**src/rtl/eda_neigh_compare_pkg.sv**
```systemverilog
// Shared types and elaboration helpers for the neighbourhood comparator.
// Neighbour indexing skips the centre pixel of the row-major window.
package eda_neigh_pkg;

    typedef enum logic [1:0] {
        IDLE    = 2'd0,
        COMPUTE = 2'd1,
        PUSH    = 2'd2
    } state_e;

    function automatic int neigh_to_pos(input int n, input int win);
        int c;
        c = (win * win - 1) / 2;
        return (n < c) ? n : n + 1;
    endfunction

    // Neighbour sits on the centre row or centre column (4-connected set).
    function automatic bit is_cross(input int n, input int win);
        int pos;
        pos = neigh_to_pos(n, win);
        return ((pos / win) == (win / 2)) || ((pos % win) == (win / 2));
    endfunction

    function automatic int tree_cnt(input int n, input int lvl);
        int c;
        c = n;
        for (int i = 0; i < lvl; i++) c = (c + 1) / 2;
        return c;
    endfunction

endpackage

```
**src/rtl/eda_neigh_compare_if.sv**
```systemverilog
// Window request, result and index-push signals of the neighbourhood comparator.
interface eda_neigh_compare_if #(
    parameter int PIXEL_WIDTH = 8,
    parameter int WIN         = 3
);
    localparam int NEIGH     = WIN * WIN - 1;
    localparam int IDX_WIDTH = $clog2(NEIGH);

    logic                             flush;
    logic                             conn8;
    logic                             in_valid;
    logic                             in_ready;
    logic [PIXEL_WIDTH*WIN*WIN-1:0]   window_values;
    logic [NEIGH-1:0]                 neigh_valid;
    logic [NEIGH-1:0]                 iterated_idx;
    logic                             res_valid;
    logic                             is_max;
    logic [NEIGH-1:0]                 equal_mask;
    logic                             push_valid;
    logic                             push_ready;
    logic [IDX_WIDTH-1:0]             push_idx;
    logic                             push_last;

    modport master (
        output flush, conn8, in_valid, window_values, neigh_valid, iterated_idx, push_ready,
        input  in_ready, res_valid, is_max, equal_mask, push_valid, push_idx, push_last
    );

    modport slave (
        input  flush, conn8, in_valid, window_values, neigh_valid, iterated_idx, push_ready,
        output in_ready, res_valid, is_max, equal_mask, push_valid, push_idx, push_last
    );

endinterface

```
**src/rtl/eda_neigh_compare_max_tree.sv**
```systemverilog
// Registered pairwise max tree, one register level per halving step.
// An odd element at the end of a level is carried forward unchanged.
module eda_max_tree
    import eda_neigh_pkg::*;
#(
    parameter int N           = 8,
    parameter int PIXEL_WIDTH = 8
) (
    input  logic                     clk,
    input  logic                     reset_n,
    input  logic                     valid_i,
    input  logic [N*PIXEL_WIDTH-1:0] data_i,
    output logic                     valid_o,
    output logic [PIXEL_WIDTH-1:0]   max_o
);
    localparam int DEPTH = $clog2(N);
    localparam int PW    = PIXEL_WIDTH;

    for (genvar l = 0; l <= DEPTH; l++) begin : g_lvl
        localparam int CNT = tree_cnt(N, l);
        logic [CNT*PW-1:0] v;
        logic              vld;

        if (l == 0) begin : g_in
            assign v   = data_i;
            assign vld = valid_i;
        end else begin : g_reg
            localparam int PCNT = tree_cnt(N, l - 1);
            logic [CNT*PW-1:0] d;

            for (genvar i = 0; i < CNT; i++) begin : g_node
                if (2 * i + 1 < PCNT) begin : g_pair
                    assign d[i*PW +: PW] =
                        (g_lvl[l-1].v[2*i*PW +: PW] >= g_lvl[l-1].v[(2*i+1)*PW +: PW])
                        ? g_lvl[l-1].v[2*i*PW +: PW] : g_lvl[l-1].v[(2*i+1)*PW +: PW];
                end else begin : g_pass
                    assign d[i*PW +: PW] = g_lvl[l-1].v[2*i*PW +: PW];
                end
            end

            always_ff @(posedge clk or negedge reset_n) begin
                if (!reset_n) begin
                    v   <= '0;
                    vld <= 1'b0;
                end else begin
                    vld <= g_lvl[l-1].vld;
                    if (g_lvl[l-1].vld) v <= d;
                end
            end
        end
    end

    assign max_o   = g_lvl[DEPTH].v;
    assign valid_o = g_lvl[DEPTH].vld;

endmodule

```
**src/rtl/eda_neigh_compare.sv**
```systemverilog
// Regional-maximum neighbourhood comparator: max tree, centre compare and
// streaming of not-yet-iterated plateau neighbour indices.
//   state   | meaning
//   IDLE    | ready for a window
//   COMPUTE | tree running, then result strobe
//   PUSH    | emitting plateau indices, lowest first
module eda_neigh_compare
    import eda_neigh_pkg::*;
#(
    parameter int PIXEL_WIDTH = 8,
    parameter int WIN         = 3
) (
    input  logic              clk,
    input  logic              reset_n,
    eda_neigh_compare_if.slave bus
);
    localparam int NEIGH      = WIN * WIN - 1;
    localparam int IDX_WIDTH  = $clog2(NEIGH);
    localparam int TREE_DEPTH = $clog2(NEIGH);
    localparam int C          = (WIN * WIN - 1) / 2;
    localparam int PW         = PIXEL_WIDTH;
    localparam int CNT_W      = $clog2(TREE_DEPTH + 1);
    localparam logic [CNT_W-1:0] CNT_LOAD = CNT_W'(TREE_DEPTH - 1);

    state_e               state_q, state_d;
    logic [CNT_W-1:0]     cnt_q, cnt_d;
    logic                 res_valid_q, res_valid_d;
    logic                 is_max_q, is_max_d;
    logic [NEIGH-1:0]     equal_mask_q, equal_mask_d;
    logic [NEIGH-1:0]     push_mask_q, push_mask_d;
    logic [PW-1:0]        centre_q;
    logic [NEIGH*PW-1:0]  neigh_q;
    logic [NEIGH-1:0]     elig_q;
    logic [NEIGH-1:0]     iter_q;

    logic                 accept;
    logic [NEIGH-1:0]     elig_w;
    logic [NEIGH*PW-1:0]  nval_w;
    logic [NEIGH*PW-1:0]  tree_in_w;
    logic [PW-1:0]        centre_w;
    logic                 tree_vld;
    logic [PW-1:0]        tree_max;
    logic [NEIGH-1:0]     eq_w;
    logic                 is_max_w;
    logic [NEIGH-1:0]     low_bit_w;
    logic                 last_w;
    logic [IDX_WIDTH-1:0] push_idx_w;

    assign accept   = (state_q == IDLE) & bus.in_valid & ~bus.flush;
    assign centre_w = bus.window_values[C*PW +: PW];

    // Ineligible neighbours enter the tree as zero so they can never beat the centre.
    for (genvar n = 0; n < NEIGH; n++) begin : g_neigh
        localparam int POS   = neigh_to_pos(n, WIN);
        localparam bit CROSS = is_cross(n, WIN);
        assign elig_w[n]             = bus.neigh_valid[n] & (bus.conn8 | CROSS);
        assign nval_w[n*PW +: PW]    = bus.window_values[POS*PW +: PW];
        assign tree_in_w[n*PW +: PW] = elig_w[n] ? nval_w[n*PW +: PW] : '0;
        assign eq_w[n]               = elig_q[n] & (neigh_q[n*PW +: PW] == centre_q);
    end

    eda_max_tree #(
        .N           (NEIGH),
        .PIXEL_WIDTH (PIXEL_WIDTH)
    ) u_tree (
        .clk     (clk),
        .reset_n (reset_n),
        .valid_i (accept),
        .data_i  (tree_in_w),
        .valid_o (tree_vld),
        .max_o   (tree_max)
    );

    assign is_max_w  = (centre_q >= tree_max);
    assign low_bit_w = push_mask_q & (~push_mask_q + NEIGH'(1));
    assign last_w    = ((push_mask_q & (push_mask_q - NEIGH'(1))) == '0);

    always_comb begin
        push_idx_w = '0;
        for (int i = NEIGH - 1; i >= 0; i--) begin
            if (push_mask_q[i]) push_idx_w = IDX_WIDTH'(i);
        end
    end

    always_comb begin
        state_d      = state_q;
        cnt_d        = cnt_q;
        res_valid_d  = 1'b0;
        is_max_d     = is_max_q;
        equal_mask_d = equal_mask_q;
        push_mask_d  = push_mask_q;
        case (state_q)
            IDLE: begin
                if (accept) begin
                    cnt_d   = CNT_LOAD;
                    state_d = COMPUTE;
                end
            end
            COMPUTE: begin
                if (res_valid_q) begin
                    state_d = (push_mask_q != '0) ? PUSH : IDLE;
                end else if (cnt_q != '0) begin
                    cnt_d = cnt_q - CNT_W'(1);
                end else if (tree_vld) begin
                    is_max_d     = is_max_w;
                    equal_mask_d = eq_w & {NEIGH{is_max_w}};
                    push_mask_d  = eq_w & {NEIGH{is_max_w}} & ~iter_q;
                    res_valid_d  = 1'b1;
                end
            end
            PUSH: begin
                if (bus.push_ready) begin
                    push_mask_d = push_mask_q & ~low_bit_w;
                    if (last_w) state_d = IDLE;
                end
            end
            default: state_d = IDLE;
        endcase
        if (bus.flush) begin
            state_d     = IDLE;
            res_valid_d = 1'b0;
            push_mask_d = '0;
        end
    end

    always_ff @(posedge clk or negedge reset_n) begin
        if (!reset_n) begin
            state_q      <= IDLE;
            cnt_q        <= '0;
            res_valid_q  <= 1'b0;
            is_max_q     <= 1'b0;
            equal_mask_q <= '0;
            push_mask_q  <= '0;
            centre_q     <= '0;
            neigh_q      <= '0;
            elig_q       <= '0;
            iter_q       <= '0;
        end else begin
            state_q      <= state_d;
            cnt_q        <= cnt_d;
            res_valid_q  <= res_valid_d;
            is_max_q     <= is_max_d;
            equal_mask_q <= equal_mask_d;
            push_mask_q  <= push_mask_d;
            if (accept) begin
                centre_q <= centre_w;
                neigh_q  <= nval_w;
                elig_q   <= elig_w;
                iter_q   <= bus.iterated_idx;
            end
        end
    end

    assign bus.in_ready   = (state_q == IDLE);
    assign bus.res_valid  = res_valid_q;
    assign bus.is_max     = is_max_q;
    assign bus.equal_mask = equal_mask_q;
    assign bus.push_valid = (state_q == PUSH);
    assign bus.push_idx   = push_idx_w;
    assign bus.push_last  = (state_q == PUSH) & last_w;

endmodule

```
**src/flat_wrapper.sv**
```systemverilog
// flat-port wrapper written by rule: the top's interface ports become plain ports
module eda_neigh_compare_flat import eda_neigh_pkg::*;
#(
    parameter int PIXEL_WIDTH = 8,
    parameter int WIN         = 3
)
  (clk, reset_n, bus_flush, bus_conn8, bus_in_valid, bus_window_values, bus_neigh_valid, bus_iterated_idx, bus_push_ready, bus_in_ready, bus_res_valid, bus_is_max, bus_equal_mask, bus_push_valid, bus_push_idx, bus_push_last);
  eda_neigh_compare_if #(.PIXEL_WIDTH(PIXEL_WIDTH), .WIN(WIN)) bus_i ();
  input  logic clk;
  input  logic reset_n;
  input wire logic [$bits(bus_i.flush)-1:0] bus_flush;
  input wire logic [$bits(bus_i.conn8)-1:0] bus_conn8;
  input wire logic [$bits(bus_i.in_valid)-1:0] bus_in_valid;
  input wire logic [$bits(bus_i.window_values)-1:0] bus_window_values;
  input wire logic [$bits(bus_i.neigh_valid)-1:0] bus_neigh_valid;
  input wire logic [$bits(bus_i.iterated_idx)-1:0] bus_iterated_idx;
  input wire logic [$bits(bus_i.push_ready)-1:0] bus_push_ready;
  output wire logic [$bits(bus_i.in_ready)-1:0] bus_in_ready;
  output wire logic [$bits(bus_i.res_valid)-1:0] bus_res_valid;
  output wire logic [$bits(bus_i.is_max)-1:0] bus_is_max;
  output wire logic [$bits(bus_i.equal_mask)-1:0] bus_equal_mask;
  output wire logic [$bits(bus_i.push_valid)-1:0] bus_push_valid;
  output wire logic [$bits(bus_i.push_idx)-1:0] bus_push_idx;
  output wire logic [$bits(bus_i.push_last)-1:0] bus_push_last;
  assign bus_i.flush = bus_flush;
  assign bus_i.conn8 = bus_conn8;
  assign bus_i.in_valid = bus_in_valid;
  assign bus_i.window_values = bus_window_values;
  assign bus_i.neigh_valid = bus_neigh_valid;
  assign bus_i.iterated_idx = bus_iterated_idx;
  assign bus_i.push_ready = bus_push_ready;
  assign bus_in_ready = bus_i.in_ready;
  assign bus_res_valid = bus_i.res_valid;
  assign bus_is_max = bus_i.is_max;
  assign bus_equal_mask = bus_i.equal_mask;
  assign bus_push_valid = bus_i.push_valid;
  assign bus_push_idx = bus_i.push_idx;
  assign bus_push_last = bus_i.push_last;
  eda_neigh_compare #(.PIXEL_WIDTH(PIXEL_WIDTH), .WIN(WIN)) u_core (.clk(clk), .reset_n(reset_n), .bus(bus_i));
endmodule
```
**config.mk**
```make
export PLATFORM = asap7
export DESIGN_NAME = eda_neigh_compare_flat
export DESIGN_NICKNAME = d
export VERILOG_FILES = /design/src/rtl/eda_neigh_compare_pkg.sv /design/src/rtl/eda_neigh_compare_if.sv /design/src/rtl/eda_neigh_compare_max_tree.sv /design/src/rtl/eda_neigh_compare.sv /design/src/flat_wrapper.sv
export SDC_FILE = /design/constraint.sdc
export NUM_CORES = 1
export LEC_CHECK = 0
export ABC_AREA = 1
export BUFFER_PORTS_ARGS = -buffer_cell BUFx4_ASAP7_75t_R
export CAP_MARGIN = 20
export CORE_MARGIN = 1
export CORE_UTILIZATION = 50
export CORNER = BC
export CTS_BUF_LIST = BUFx8_ASAP7_75t_R BUFx16f_ASAP7_75t_R
export DETAILED_ROUTE_END_ITERATION = 8
export GPL_TIMING_DRIVEN = 0
export HOLD_SLACK_MARGIN = 6.0
export PLACE_DENSITY = 0.71
export SYNTH_ARGS = -nofsm -noshare
export SYNTH_HDL_FRONTEND = slang
export SYNTH_SLANG_ARGS = --single-unit
export TNS_END_PERCENT = 50
```
**constraint.sdc**
```tcl
# times in ps, capacitances in fF
create_clock -name clk -period 280 [get_ports clk]
set_input_delay 84 -clock clk [delete_from_list [all_inputs] [get_ports clk]]
set_output_delay 84 -clock clk [all_outputs]
set_load 1 [all_outputs]
```
* Word level (Yosys, flattened, before mapping) *
Cells that the tools add are included.
Widths: inputs -> output; s select.

cells by class
  bitwise operators = 26
  mux-type cells = 45
  eq/ne operators = 20
  add/sub/neg operators = 3
  magnitude comparators = 8
  reduce and logical (&&, ||, !) cells = 10

operators by type and width
  kind                 count
  $mux 8               20
  $eq 8x8->1           8
  $ge 8x8->1           8
  $and 8x8->8          5
  $mux 3               8
  $not 8->8            3
  $mux 2               9
  $pmux 8 s2           1
  $and 1x1->1          15
  $ne 3x3->1 const B   4
  $reduce_and 4->1     3
  $ne 3x2->1 const B   3
  $add 8x1->8 const B  1
  $logic_not 8->1      1
  $reduce_bool 8->1    1
  $sub 8x1->8 const B  1
  $pmux 2 s3           1
  $mux 1               5
  $reduce_and 5->1     1
  $ne 2x1->1 const B   2
  $pmux 2 s2           1
  $reduce_bool 2->1    2
  $not 1->1            3
  $reduce_bool 3->1    1
  5 further kinds      5

storage, ports and cells
  register bits after elaboration = 169
  bits of input ports = 94

* Longest topological paths before layout *
Gate-level depths: netlist of the first run.

  depth in word-level cells = 9
  depth in mapped cells = 12
  mapped depth without buffers = 11

* Modules after synthesis *
From an unflattened synthesis of the first run, not the netlist that was laid out.

second synthesis, totals
  cell total of the unflattened synthesis = 1275
  area total of the unflattened synthesis = 167.028 sq um

modules (own cells, without submodules)
  module             cells an instance  sequential area each (sq um)  area each (sq um)  instances
  eda_neigh_compare  717                41.699                        98.692             1
  eda_max_tree       558                22.366                        68.336             1

* Least setup slack after synthesis of the first run *
OpenSTA, ideal clock, no wires.

  path kind = in2reg
  start = input port bus_conn8
  end = register u_core.u_tree.g_lvl[1].v[6]
  setup slack = 15.6 ps
  path buffers = 2
  setup time = 15.0 ps
  arrival = 249.3 ps
  cell stages on the path = 10
  cell sequence = BUFx12f -> NAND2x1 -> NOR2x1 -> XOR2x2 -> NAND2x1 -> NOR2x1 -> AOI21x1 -> BUFx4f -> AND2x2 -> OAI21x1

between the ends
  cells in the longest elaborated chain, start to end = 4

RTL lines
  what                    line                              source
  start: declaration      flat_wrapper.sv:12                input wire logic [$bits(bus_i.conn8)-1:0] bus_conn8;
  $and 1x1->1 (*)         eda_neigh_compare.sv:56           assign elig_w[n] = bus.neigh_valid[n] & (bus.conn8 | CROSS);
  $mux 8 (*)              eda_neigh_compare.sv:58           assign tree_in_w[n*PW +: PW] = elig_w[n] ? nval_w[n*PW +: PW] : '0;
  $ge 8x8->1              eda_neigh_compare_max_tree.sv:34  (g_lvl[l-1].v[2*i*PW +: PW] >= g_lvl[l-1].v[(2*i+1)*PW +: PW])
  $mux 8 (*)              eda_neigh_compare_max_tree.sv:35  ? g_lvl[l-1].v[2*i*PW +: PW] : g_lvl[l-1].v[(2*i+1)*PW +: PW];
  end signal: assignment  eda_neigh_compare_max_tree.sv:43  v <= '0;
  end signal: assignment  eda_neigh_compare_max_tree.sv:47  if (g_lvl[l-1].vld) v <= d;
  end: declaration        eda_neigh_compare_max_tree.sv:21  logic [CNT*PW-1:0] v;

Every way passes the cells marked *; elsewhere a longest branch is shown, timed or not.
A chain may end at the register's enable or synchronous reset.

* Worst setup path after layout of the first run *
  start = register u_core.push_mask_q[0]
  end = output port bus_push_last

between the ends
  cells in the longest elaborated chain, start to end = 4

RTL lines
  what                      line                      source
  start: declaration        eda_neigh_compare.sv:30   logic [NEIGH-1:0] push_mask_q, push_mask_d;
  start signal: assignment  eda_neigh_compare.sv:144  push_mask_q <= push_mask_d;
  $sub 8x1->8               eda_neigh_compare.sv:76   assign last_w = ((push_mask_q & (push_mask_q - NEIGH'(1))) == '0);
  $and 8x8->8 (*)           eda_neigh_compare.sv:76
  $logic_not 8->1 (*)       eda_neigh_compare.sv:76
  $and 1x1->1 (*)           eda_neigh_compare.sv:160  assign bus.push_last = (state_q == PUSH) & last_w;
  end: declaration          flat_wrapper.sv:24        output wire logic [$bits(bus_i.push_last)-1:0] bus_push_last;

Marked as above.

==> reports/results.tsv, run 1 <==
stage	metric	value	unit
clocking	ctsHtreeMaxLevel	4	
route	wl_m4	453	um
layout	design_area	196	um2
clocking	cts_buffer_depth	2	
synthesis	synth_seq_area_share	38.5	%
global_route	overflow	0	
global_route	grt_max_degree	64	
route	routed_wl	4020	um
timing	hold_viol	0	
synthesis	yosysTopAreaCellShare	38.5	%
run	cap_viol_max_count	0	
global_route	grtUsageTotal	12.1	%
run_status	status	finished, violations left	
die	dieHeight	20.2	um
synthesis	yosysTopAreaCell	DFFASRHQNx1	
layout	antenna_cells	0	
route	num_vias	12300	
die	start_util	50.6	%
clocking	path_clk_slew	11	ps
layout	nets	1684	
layout	post-route-util	59.6	%
layout	drive_gt1_share	23.1	%
power_and_ir_drop	p_leak	102	nW
timing	worst-slew-pin-transition	178	ps
min_path	hp-class	input pin to asynchronous set/reset pin	
synthesis	ys_ff_latch	169	
clocking	clock-sinks	169	
synthesis	synthTopCellsByCount	INVx1 (188), DFFASRHQNx1 (169), NOR2x1 (146)	
power_and_ir_drop	ir_drop	0.00986	V
timing	clock.fmax	3260	MHz
route	drtIter0Drc	206	
synthesis	yosysUniqueCellTypes	37	
layout	area_growth	17.8	%
route	routed-wl-m3	2020	um
setup_path	path_class	flop to primary output	
synthesis	yosysWarnings	1	
timing	final.min_clock_period	307	ps
route	via_per_inst	7.07	
route	drc	0	
synthesis	syn-cell-area	166	um2
timing	fin_setup_tns	-27.1	ps
timing	rsz0062_at_grt	true	
die	rows	67	
timing	finalSetupViolCount	1	
run_status	failed_checks	negative setup slack	
synthesis	ys_async_sr_fraction	100	%
route	drt-m2-wl	1400	um
global_route	first_global_vias	11300	
route	wl_per_cell	2.31	um
timing	worst_slack	-27.1	ps
setup_path	crit_required	196	ps
clocking	numCtsBuffers	17	
route	first_pass_iters	4	
die	die-area	410	um2
placement	place_area	189	um2
synthesis	synthTopCellsByArea	DFFASRHQNx1 (38%), OAI21x1 (9.0%), NOR2x1 (7.7%)	
synthesis	netlist_instances	1289	
die	core	329	um2
setup_path	r2r_slack	16	ps
die	die_w	20.2	um
setup_path	cp_max_fo	4	
synthesis	synth_area_per_cell	0.129	um2
setup_path	crit_path_end_kind	primary output	
synthesis	synthFlopType	DFFASRHQNx1	
placement	dp_hpwl	3130	um
placement	io_buffers	102	
placement	place.gp.congestion	0.608	
power_and_ir_drop	power.density	29700	mW/mm2
timing	clock_skew	5.72	ps
setup_path	arrival	223	ps
clocking	clock-root-buffer	BUFx8	
clocking	insertion_delay	62	ps
global_route	grt_pass1_wl	6120	um
die	ios	110	
route	final_antenna_net_count	0	
clocking	ctsHoldBuffers	0	
setup_path	start_kind	flop	
synthesis	yosysMostFrequentCell	INVx1	
timing	drv_slew	0	
timing	post-route-period-util	110	%
timing	max_slew_margin	44.5	%
layout	fillers	1879	
clocking	cts_tree	built	
-- critical path, stage by stage, from the launching register on --
cell and delay (ps):
DFFASRHQNx1 45, AND2x2 20, INVx2 8, NOR2x2 11, NAND2x1 10, AND2x2 18
NOR2x1 10, AND4x1 25, BUFx4f 14
-- layer usage --
metal,vias up,track usage (%),share of wire [%]
M2,6817,27.3,35
M1,4584,-,-
M6,0,0,0.025
M5,2,3.12,3.3
M4,116,3.19,11
M7,-,0,0
M3,770,25.4,50
-- cells by family (layout without fill, tap and decap cells) --
group / count (synthesis) / after routing / share of synthesized area (%)
AO/OA/AOI/OAI: 358 / 358 / 23.3
XOR/XNOR: 42 / 42 / 4.05
adder cells (fa/ha/maj): 7 / 7 / 0.552
buffers and inverters: 251 / 397 / 7.96
flip-flops: 169 / 169 / 38.5
other: 1 / 169 / 0.0263
AND/OR/NAND/NOR: 461 / 461 / 25.6
-- metrics by stage --
step	total power [mW]	hold WS, ps	instances	setup WS [ps]
after floorplan	4.33	46.5	1457	15.6
after global placement	4.76	47.8	1693	-28.2
after detailed placement	4.79	48.2	1695	-28.1
after CTS	5.81	30.9	1736	-32.8
after global routing	5.99	29.6	1737	-35.9
final	5.82	28.8	1737	-27.1
-- layout make-up --
| class | instances | area, um2 | area share (%) |
|---|---|---|---|
| Tap cell | 134 | 3.91 | 1.99 |
| Tie cell | 169 | 7.39 | 3.77 |
| Clock buffer | 18 | 5.48 | 2.80 |
| Sequential cell | 169 | 64.1 | 32.7 |
| Multi-Input combinational cell | 868 | 89.1 | 45.5 |
| Clock inverter | 14 | 0.846 | 0.431 |
| Buffer | 59 | 4.74 | 2.42 |
| Timing Repair Buffer | 114 | 12.0 | 6.10 |
| Inverter | 192 | 8.56 | 4.36 |
-- sequential cells by signal, summed over array words and instances (netlist names) --
| name | count |
|---|---|
| u_core.u_tree.g_lvl.v | 48 |
| u_core.push_mask_q | 8 |
| u_core.bus.res_valid | 1 |
| u_core.cnt_q | 2 |
| u_core.neigh_q | 64 |
| u_core.bus.is_max | 1 |
| u_core.elig_q | 8 |
| u_core.state_q | 2 |
| u_core.centre_q | 8 |
| u_core.u_tree.max_o | 8 |
| u_core.u_tree.valid_o | 1 |
| u_core.iter_q | 8 |
| u_core.bus.equal_mask | 8 |
| u_core.u_tree.g_lvl.vld | 2 |
-- power by group --
part           total (mW)  switching (mW)  leakage [nW]  internal (mW)
sequential           1.78           0.332          18.9           1.45
combinational        3.07            1.64          77.5           1.43
clock               0.968           0.389          6.01          0.579
-- path summary, 6_finish.rpt --
path                                                    startpoint                                       to  cells past startpoint
max in group asynchronous                                  reset_n        u_core.push_mask_q[5]$_DFFE_PN0P_                      2
min reg2reg                u_core.u_tree.g_lvl[1].v[5]$_DFFE_PN0P_  u_core.u_tree.g_lvl[2].v[5]$_DFFE_PN0P_                      2
min                                                        reset_n  u_core.u_tree.g_lvl[1].v[8]$_DFFE_PN0P_                      1
min in group clk                             bus_window_values[26]           u_core.neigh_q[26]$_DFFE_PN0P_                      2
max reg2reg                         u_core.centre_q[2]$_DFFE_PN0P_        u_core.push_mask_q[3]$_DFFE_PN0P_                     11
max                              u_core.push_mask_q[0]$_DFFE_PN0P_                            bus_push_last                      8
-- layout by cell type (no fill, tap or decap), types with 47 or more instances in the layout --
cell type      n
TIEHIx1      169
NOR2x1       145
AND2x2        73
NAND2x1      121
OAI21x1      128
AND3x1        62
BUFx4        100
DFFASRHQNx1  169
BUFx2         47
INVx1        192
AO21x1       127
-- what timing repair did --
item,CTS,global route
setup endpoints to repair,2,3
setup buffers,9,1
resized for setup,5,1
pin swaps,4,2
No activity file was read; power rests on OpenSTA's default activity.
==> run 2, diff against run 1 <==
- REMOVE_ABC_BUFFERS: default -> 1
==> run 2 against run 1 <==
Compared with the run above: the run still ends with negative setup slack unresolved; via count down 2.7%; flip-flop and latch count unchanged; maximum frequency up 1.7%; routed wire length down 7.5%; critical path depth unchanged; clock power up 1%; core utilization about the same.
==> reports/results.tsv, run 2 (synthesis gave the netlist of run 1 again) <==
stage	metric	value	unit
setup_path	crit_required	196	ps
die	die-area	410	um2
setup_path	crit_path_end_kind	primary output	
die	dieHeight	20.2	um
layout	top_register	u_core.neigh_q	
die	die_w	20.2	um
setup_path	start_kind	flop	
run_status	status	finished, violations left	
layout	post-route-util	59.5	%
timing	worst_slack	-21.9	ps
global_route	grtUsageTotal	11.1	%
route	drt-m2-wl	1390	um
global_route	overflow	0	
layout	fillers	1811	
run_status	failed_checks	negative setup slack	
timing	max_slew_margin	43.2	%
timing	rsz0062_at_grt	true	
timing	finalSetupViolCount	1	
layout	multi_input_comb_area	89.4	um2
die	ios	110	
route	num_vias	12000	
clocking	cts_tree	built	
timing	clock_skew	6.03	ps
layout	antenna_cells	0	
clocking	path_clk_slew	10	ps
layout	final_common_cell	INVx1	
die	core	329	um2
setup_path	cp_max_fo	3	
placement	dp_hpwl	2790	um
global_route	grt_pass1_wl	5740	um
clocking	ctsHtreeMaxLevel	4	
route	routed-wl-m3	1820	um
layout	largest_reg_flops	64	
clocking	clock-sinks	169	
setup_path	reg2reg_depth	9	
layout	area_growth	17.8	%
global_route	first_global_vias	11000	
clocking	clock-root-buffer	BUFx8	
route	wl_per_cell	2.18	um
layout	final_cell_mix	INVx1 (182), DFFASRHQNx1 (169), TIEHIx1 (169)	
layout	nets	1654	
layout	area.sequential	64.1	um2
power_and_ir_drop	total_power	5.81	mW
run	cap_viol_max_count	0	
route	drtIter0Drc	264	
route	via_per_inst	7.01	
timing	drv_slew	0	
layout	drive_gt1_share	22.4	%
timing	worst-slew-pin-transition	182	ps
placement	dpl_worst_slack	-140	ps
route	final_antenna_net_count	0	
clocking	numCtsBuffers	17	
placement	place.gp.congestion	0.581	
placement	io_buffers	109	
route	first_pass_iters	4	
timing	fin_setup_tns	-21.9	ps
setup_path	arrival	218	ps
route	routed_wl	3710	um
timing	hold_viol	0	
power_and_ir_drop	p_leak	104	nW
timing	clock.fmax	3310	MHz
die	rows	67	
clocking	cts_buffer_depth	2	
timing	hold_slack	37.7	ps
route	wl_m4	380	um
power_and_ir_drop	ir_drop	0.00958	V
die	start_util	50.6	%
min_path	hp-class	input pin to asynchronous set/reset pin	
route	drc	0	
timing	post-route-period-util	108	%
power_and_ir_drop	power.density	29600	mW/mm2
timing	final.min_clock_period	302	ps
setup_path	path_class	flop to primary output	
layout	largestRegisters	u_core.neigh_q: 64 flops, u_core.u_tree.g_lvl.v: 48 flops	
clocking	insertion_delay	61	ps
global_route	grt_max_degree	71	
==> run 2: stage by stage <==
stage / instances / instance area, um2
after floorplan: 1398 / 169
after global placement: 1641 / 184
after detailed placement: 1649 / 187
after CTS: 1692 / 194
after global routing: 1707 / 196
final: 1707 / 196
==> run 2: final timing paths <==
check                      slack, ps                                      end                                 start
max in group asynchronous        151  u_core.u_tree.g_lvl[2].v[9]$_DFFE_PN0P_                               reset_n
setup / recovery                 -22                            bus_push_last     u_core.push_mask_q[1]$_DFFE_PN0P_
setup reg to reg                   5           u_core.neigh_q[43]$_DFFE_PN0P_         u_core.state_q[0]$_DFFE_PN0P_
min in group clk                  41            u_core.neigh_q[7]$_DFFE_PN0P_                  bus_window_values[7]
hold reg to reg                   48     u_core.bus.equal_mask[4]$_DFFE_PN0P_  u_core.bus.equal_mask[4]$_DFFE_PN0P_
hold / removal                    38             u_core.iter_q[0]$_DFFE_PN0P_                               reset_n
==> run 2: layout make-up <==
cell class / count / area share (%)
Clock buffer: 19 / 2.89
Clock inverter: 13 / 0.387
Inverter: 192 / 4.50
Multi-Input combinational cell: 869 / 45.6
Sequential cell: 169 / 32.7
Tap cell: 134 / 1.99
Tie cell: 169 / 3.77
Timing Repair Buffer: 142 / 8.16
==> run 2: timing repair <==
| item | 4_1_cts | 5_1_grt |
|---|---|---|
| gates cloned | 1 | 1 |
| pin swaps | 9 | 12 |
| hold buffers | 0 | 0 |
| setup endpoints to repair | 93 | 65 |
| setup buffers | 10 | 14 |
| gates resized for setup | 16 | 14 |
==> run 2: critical path: stages, from the launching register on <==
cell	delay [ps]
DFFASRHQNx1	42
AND2x2	19
INVx2	8
NOR2x2	11
INVx2	8
NAND2x1	10
AND3x1	22
AND4x1	24
BUFx4f	14
==> run 2: power by group <==
| part | switching, mW | internal (mW) | leakage [nW] |
|---|---|---|---|
| sequential | 0.447 | 1.45 | 18.9 |
| combinational | 1.49 | 1.45 | 79.1 |
| clock | 0.388 | 0.590 | 6.10 |
==> run 2: metal layers <==
| layer | global-route usage, % | vias to the layer above |
|---|---|---|
| M1 | - | 4525 |
| M2 | 26.5 | 6622 |
| M3 | 22.4 | 692 |
| M4 | 2.55 | 119 |
| M5 | 2.86 | 4 |
| M6 | 0 | 0 |
| M7 | 0 | - |
==> run 3, diff against run 2 <==
- ABC_AREA: 1 -> default
- CORE_UTILIZATION: 50 -> 60
- PLACE_DENSITY: 0.71 -> 0.82
==> run 3 against run 2 <==
Compared with the run above: the flow still finishes with violations (negative setup slack); setup slack got worse by 3.1 ps; flip-flop and latch count unchanged; critical path depth shrank 2; clock skew is 1.2 ps lower; routed wire length is 11% lower; cell count is 14% lower; maximum frequency decreased by 1.0%; design area decreased by 8.4%; hold slack lost 7.0 ps; non-clock buffer count decreased by 8; critical endpoint unchanged.
==> reports/results.tsv, run 3 <==
stage	metric	value	unit
timing	max_slew_margin	36.9	%
timing	post-route-period-util	109	%
setup_path	r2r_slack	-16	ps
layout	nets	1431	
setup_path	path_class	flop to primary output	
clocking	path_clk_slew	12	ps
clocking	insertion_delay	60	ps
timing	hold_viol	0	
die	dieHeight	17.9	um
synthesis	netlist_instances	1078	
placement	dpl_worst_slack	-64.3	ps
route	wl_per_cell	2.26	um
route	drc	0	
setup_path	cp_max_fo	4	
timing	worst-slew-pin-transition	202	ps
global_route	grtUsageTotal	12.5	%
layout	layoutNonFillerInstCount	1466	
route	first_pass_iters	4	
power_and_ir_drop	power.density	18600	mW/mm2
power_and_ir_drop	p_leak	96.4	nW
clocking	cts_buffer_depth	2	
placement	place.gp.congestion	0.579	
synthesis	yosysUniqueCellTypes	47	
global_route	overflow	0	
setup_path	crit_path_end_kind	primary output	
setup_path	start_kind	flop	
placement	dp_hpwl	2320	um
run	cap_viol_max_count	0	
synthesis	yosysWarnings	1	
die	start_util	61.0	%
clocking	numCtsBuffers	17	
power_and_ir_drop	ir_drop	0.00967	V
setup_path	r2r_start	u_core.state_q[1]$_DFFE_PN0P_	
setup_path	reg2reg_depth	7	
power_and_ir_drop	pwr-share-comb	34.6	%
layout	post-route-util	72.2	%
layout	largestRegisters	u_core.neigh_q: 64 flops, u_core.u_tree.g_lvl.v: 48 flops	
synthesis	synth_seq_area_share	42.2	%
synthesis	ys_ff_latch	169	
power_and_ir_drop	seq_power_share	34.9	%
die	core	249	um2
layout	antenna_cells	0	
layout	area_growth	18.3	%
die	die_w	17.9	um
power_and_ir_drop	internal_power	2.22	mW
timing	finalSetupViolCount	5	
die	die-area	321	um2
route	final_antenna_net_count	0	
power_and_ir_drop	p_switching	1.12	mW
synthesis	synth_area_per_cell	0.141	um2
route	num_vias	11100	
layout	largest_reg_flops	64	
timing	final.min_clock_period	305	ps
synthesis	syn-cell-area	152	um2
min_path	hp-class	input pin to asynchronous set/reset pin	
layout	design_area	180	um2
power_and_ir_drop	switching_share	33.6	%
clocking	cts_tree	built	
synthesis	yosysMostFrequentCell	DFFASRHQNx1	
clocking	ctsHtreeMaxLevel	4	
timing	clock.fmax	3280	MHz
global_route	first_global_vias	9946	
synthesis	synthTopCellsByCount	DFFASRHQNx1 (169), AO21x1 (139), INVx1 (114)	
timing	worst_slack	-25.0	ps
layout	top_register	u_core.neigh_q	
clocking	ctsHoldBuffers	0	
global_route	grt_pass1_wl	5130	um
synthesis	synthTopCellsByArea	DFFASRHQNx1 (42%), AO21x1 (8.0%), NOR2x1 (5.6%)	
placement	dp_cells	1415	
route	drtIter0Drc	375	
layout	drive_gt1_share	29.3	%
route	routed_wl	3310	um
timing	clock_skew	4.78	ps
clocking	clock-root-buffer	BUFx8	
synthesis	yosysTopAreaCell	DFFASRHQNx1	
placement	io_buffers	109	
run_status	status	finished, violations left	
die	rows	58	
synthesis	synthFlopType	DFFASRHQNx1	
timing	rsz0062_at_grt	true	
setup_path	reg2reg_to	u_core.u_tree.g_lvl[1].v[21]$_DFFE_PN0P_	
route	via_per_inst	7.60	
global_route	grt_max_degree	80	
clocking	clock-sinks	169	
setup_path	arrival	221	ps
placement	place_area	170	um2
synthesis	yosysTopAreaCellShare	42.2	%
layout	final_cell_mix	DFFASRHQNx1 (169), TIEHIx1 (169), AO21x1 (139)	
setup_path	crit_required	196	ps
run_status	failed_checks	negative setup slack	
timing	drv_slew	0	
power_and_ir_drop	clockPowerShare	30.5	%
synthesis	ys_async_sr_fraction	100	%
die	ios	110	
run 3: changes by cell type in the layout (fill, tap and decap cells not counted), sizes merged, moves of 34 or more:
cell / before / now
INV: 205 / 127
AND3: 62 / 28
NAND2: 128 / 85
OAI21: 128 / 7
NOR2: 156 / 97
OA211: 0 / 42
run 3: layout make-up:
cell class	count	area, um2
well taps	116	3.38
inverters	117	5.42
repair buffers	134	14.8
clock inverters	13	1.55
clock buffers	19	5.66
fillers	1257	69.0
multi-input cells	729	77.3
flip-flops and latches	169	64.1
tie cells	169	7.39
run 3: worst max-delay path: stages, from the launching register on:
cell	delay, ps
DFFASRHQNx1	44
AND4x2	33
AND3x1	21
AO21x1	13
AO22x2	16
AND3x1	19
BUFx4f	13
run 3: how the worst max path moves through the flow:
| stage | start | endpoint | slack [ps] | cells after the start |
|---|---|---|---|---|
| after floorplan | bus_in_valid | u_core.u_tree.g_lvl[1].v[10]$_DFFE_PN0P_ | -354 | 5 |
| after global placement | bus_in_valid | u_core.u_tree.g_lvl[1].v[21]$_DFFE_PN0P_ | -525 | 6 |
| after detailed placement | bus_in_valid | u_core.u_tree.g_lvl[1].v[12]$_DFFE_PN0P_ | -64 | 10 |
| after CTS | u_core.push_mask_q[3]$_DFFE_PN0P_ | bus_push_last | -27 | 6 |
| after global routing | u_core.push_mask_q[1]$_DFFE_PN0P_ | bus_push_last | -29 | 6 |
| final | u_core.push_mask_q[1]$_DFFE_PN0P_ | bus_push_last | -25 | 6 |
run 3: timing repair:
item | 4_1_cts | 5_1_grt
endpoints found under the setup margin | 80 | 12
pin swaps | 1 | 3
gates cloned | 1 | 0
setup buffers | 11 | 7
gates resized for setup | 8 | 2
run 3: power by group through the flow:
stage	clock [mW]	sequential [mW]	combinational, mW
final	1.02	1.17	1.16
after global routing	1.05	1.18	1.19
after CTS	1.02	1.17	1.14
after detailed placement	0	1.20	1.10
after global placement	0	1.20	1.11
after floorplan	0	1.16	0.944
run 3: cell families (layout without fill, tap and decap cells):
kind of cell	count (synthesis)	count (layout)	synth area share, %
AND/OR/NAND/NOR	348	348	21.3
AO/OA/AOI/OAI	311	311	22.4
adder cells (fa/ha/maj)	7	7	0.605
other	1	169	0.0288
flip-flops	169	169	42.2
XOR/XNOR	63	63	6.67
buffers and inverters	179	283	6.85
run 3: metrics by stage:
stage	hold slack, ps	power, mW	setup TNS [ps]
3_3_place_gp	39.1	2.32	-53626
4_1_cts	32.0	3.33	-35.7
2_1_floorplan	38.0	2.11	-35414
5_1_grt	29.8	3.42	-41.1
6_report	30.7	3.34	-64.2
3_5_place_dp	39.4	2.31	-3299
run 3: per-layer routing:
metal / routed length (um) / vias to the layer above / track usage [%]
M7: 0 / - / 0
M6: 0 / 0 / 0
M5: 57 / 0 / 2.10
M4: 410 / 77 / 2.74
M3: 1730 / 891 / 26.3
M2: 1110 / 6101 / 29.7
M1: - / 4078 / -
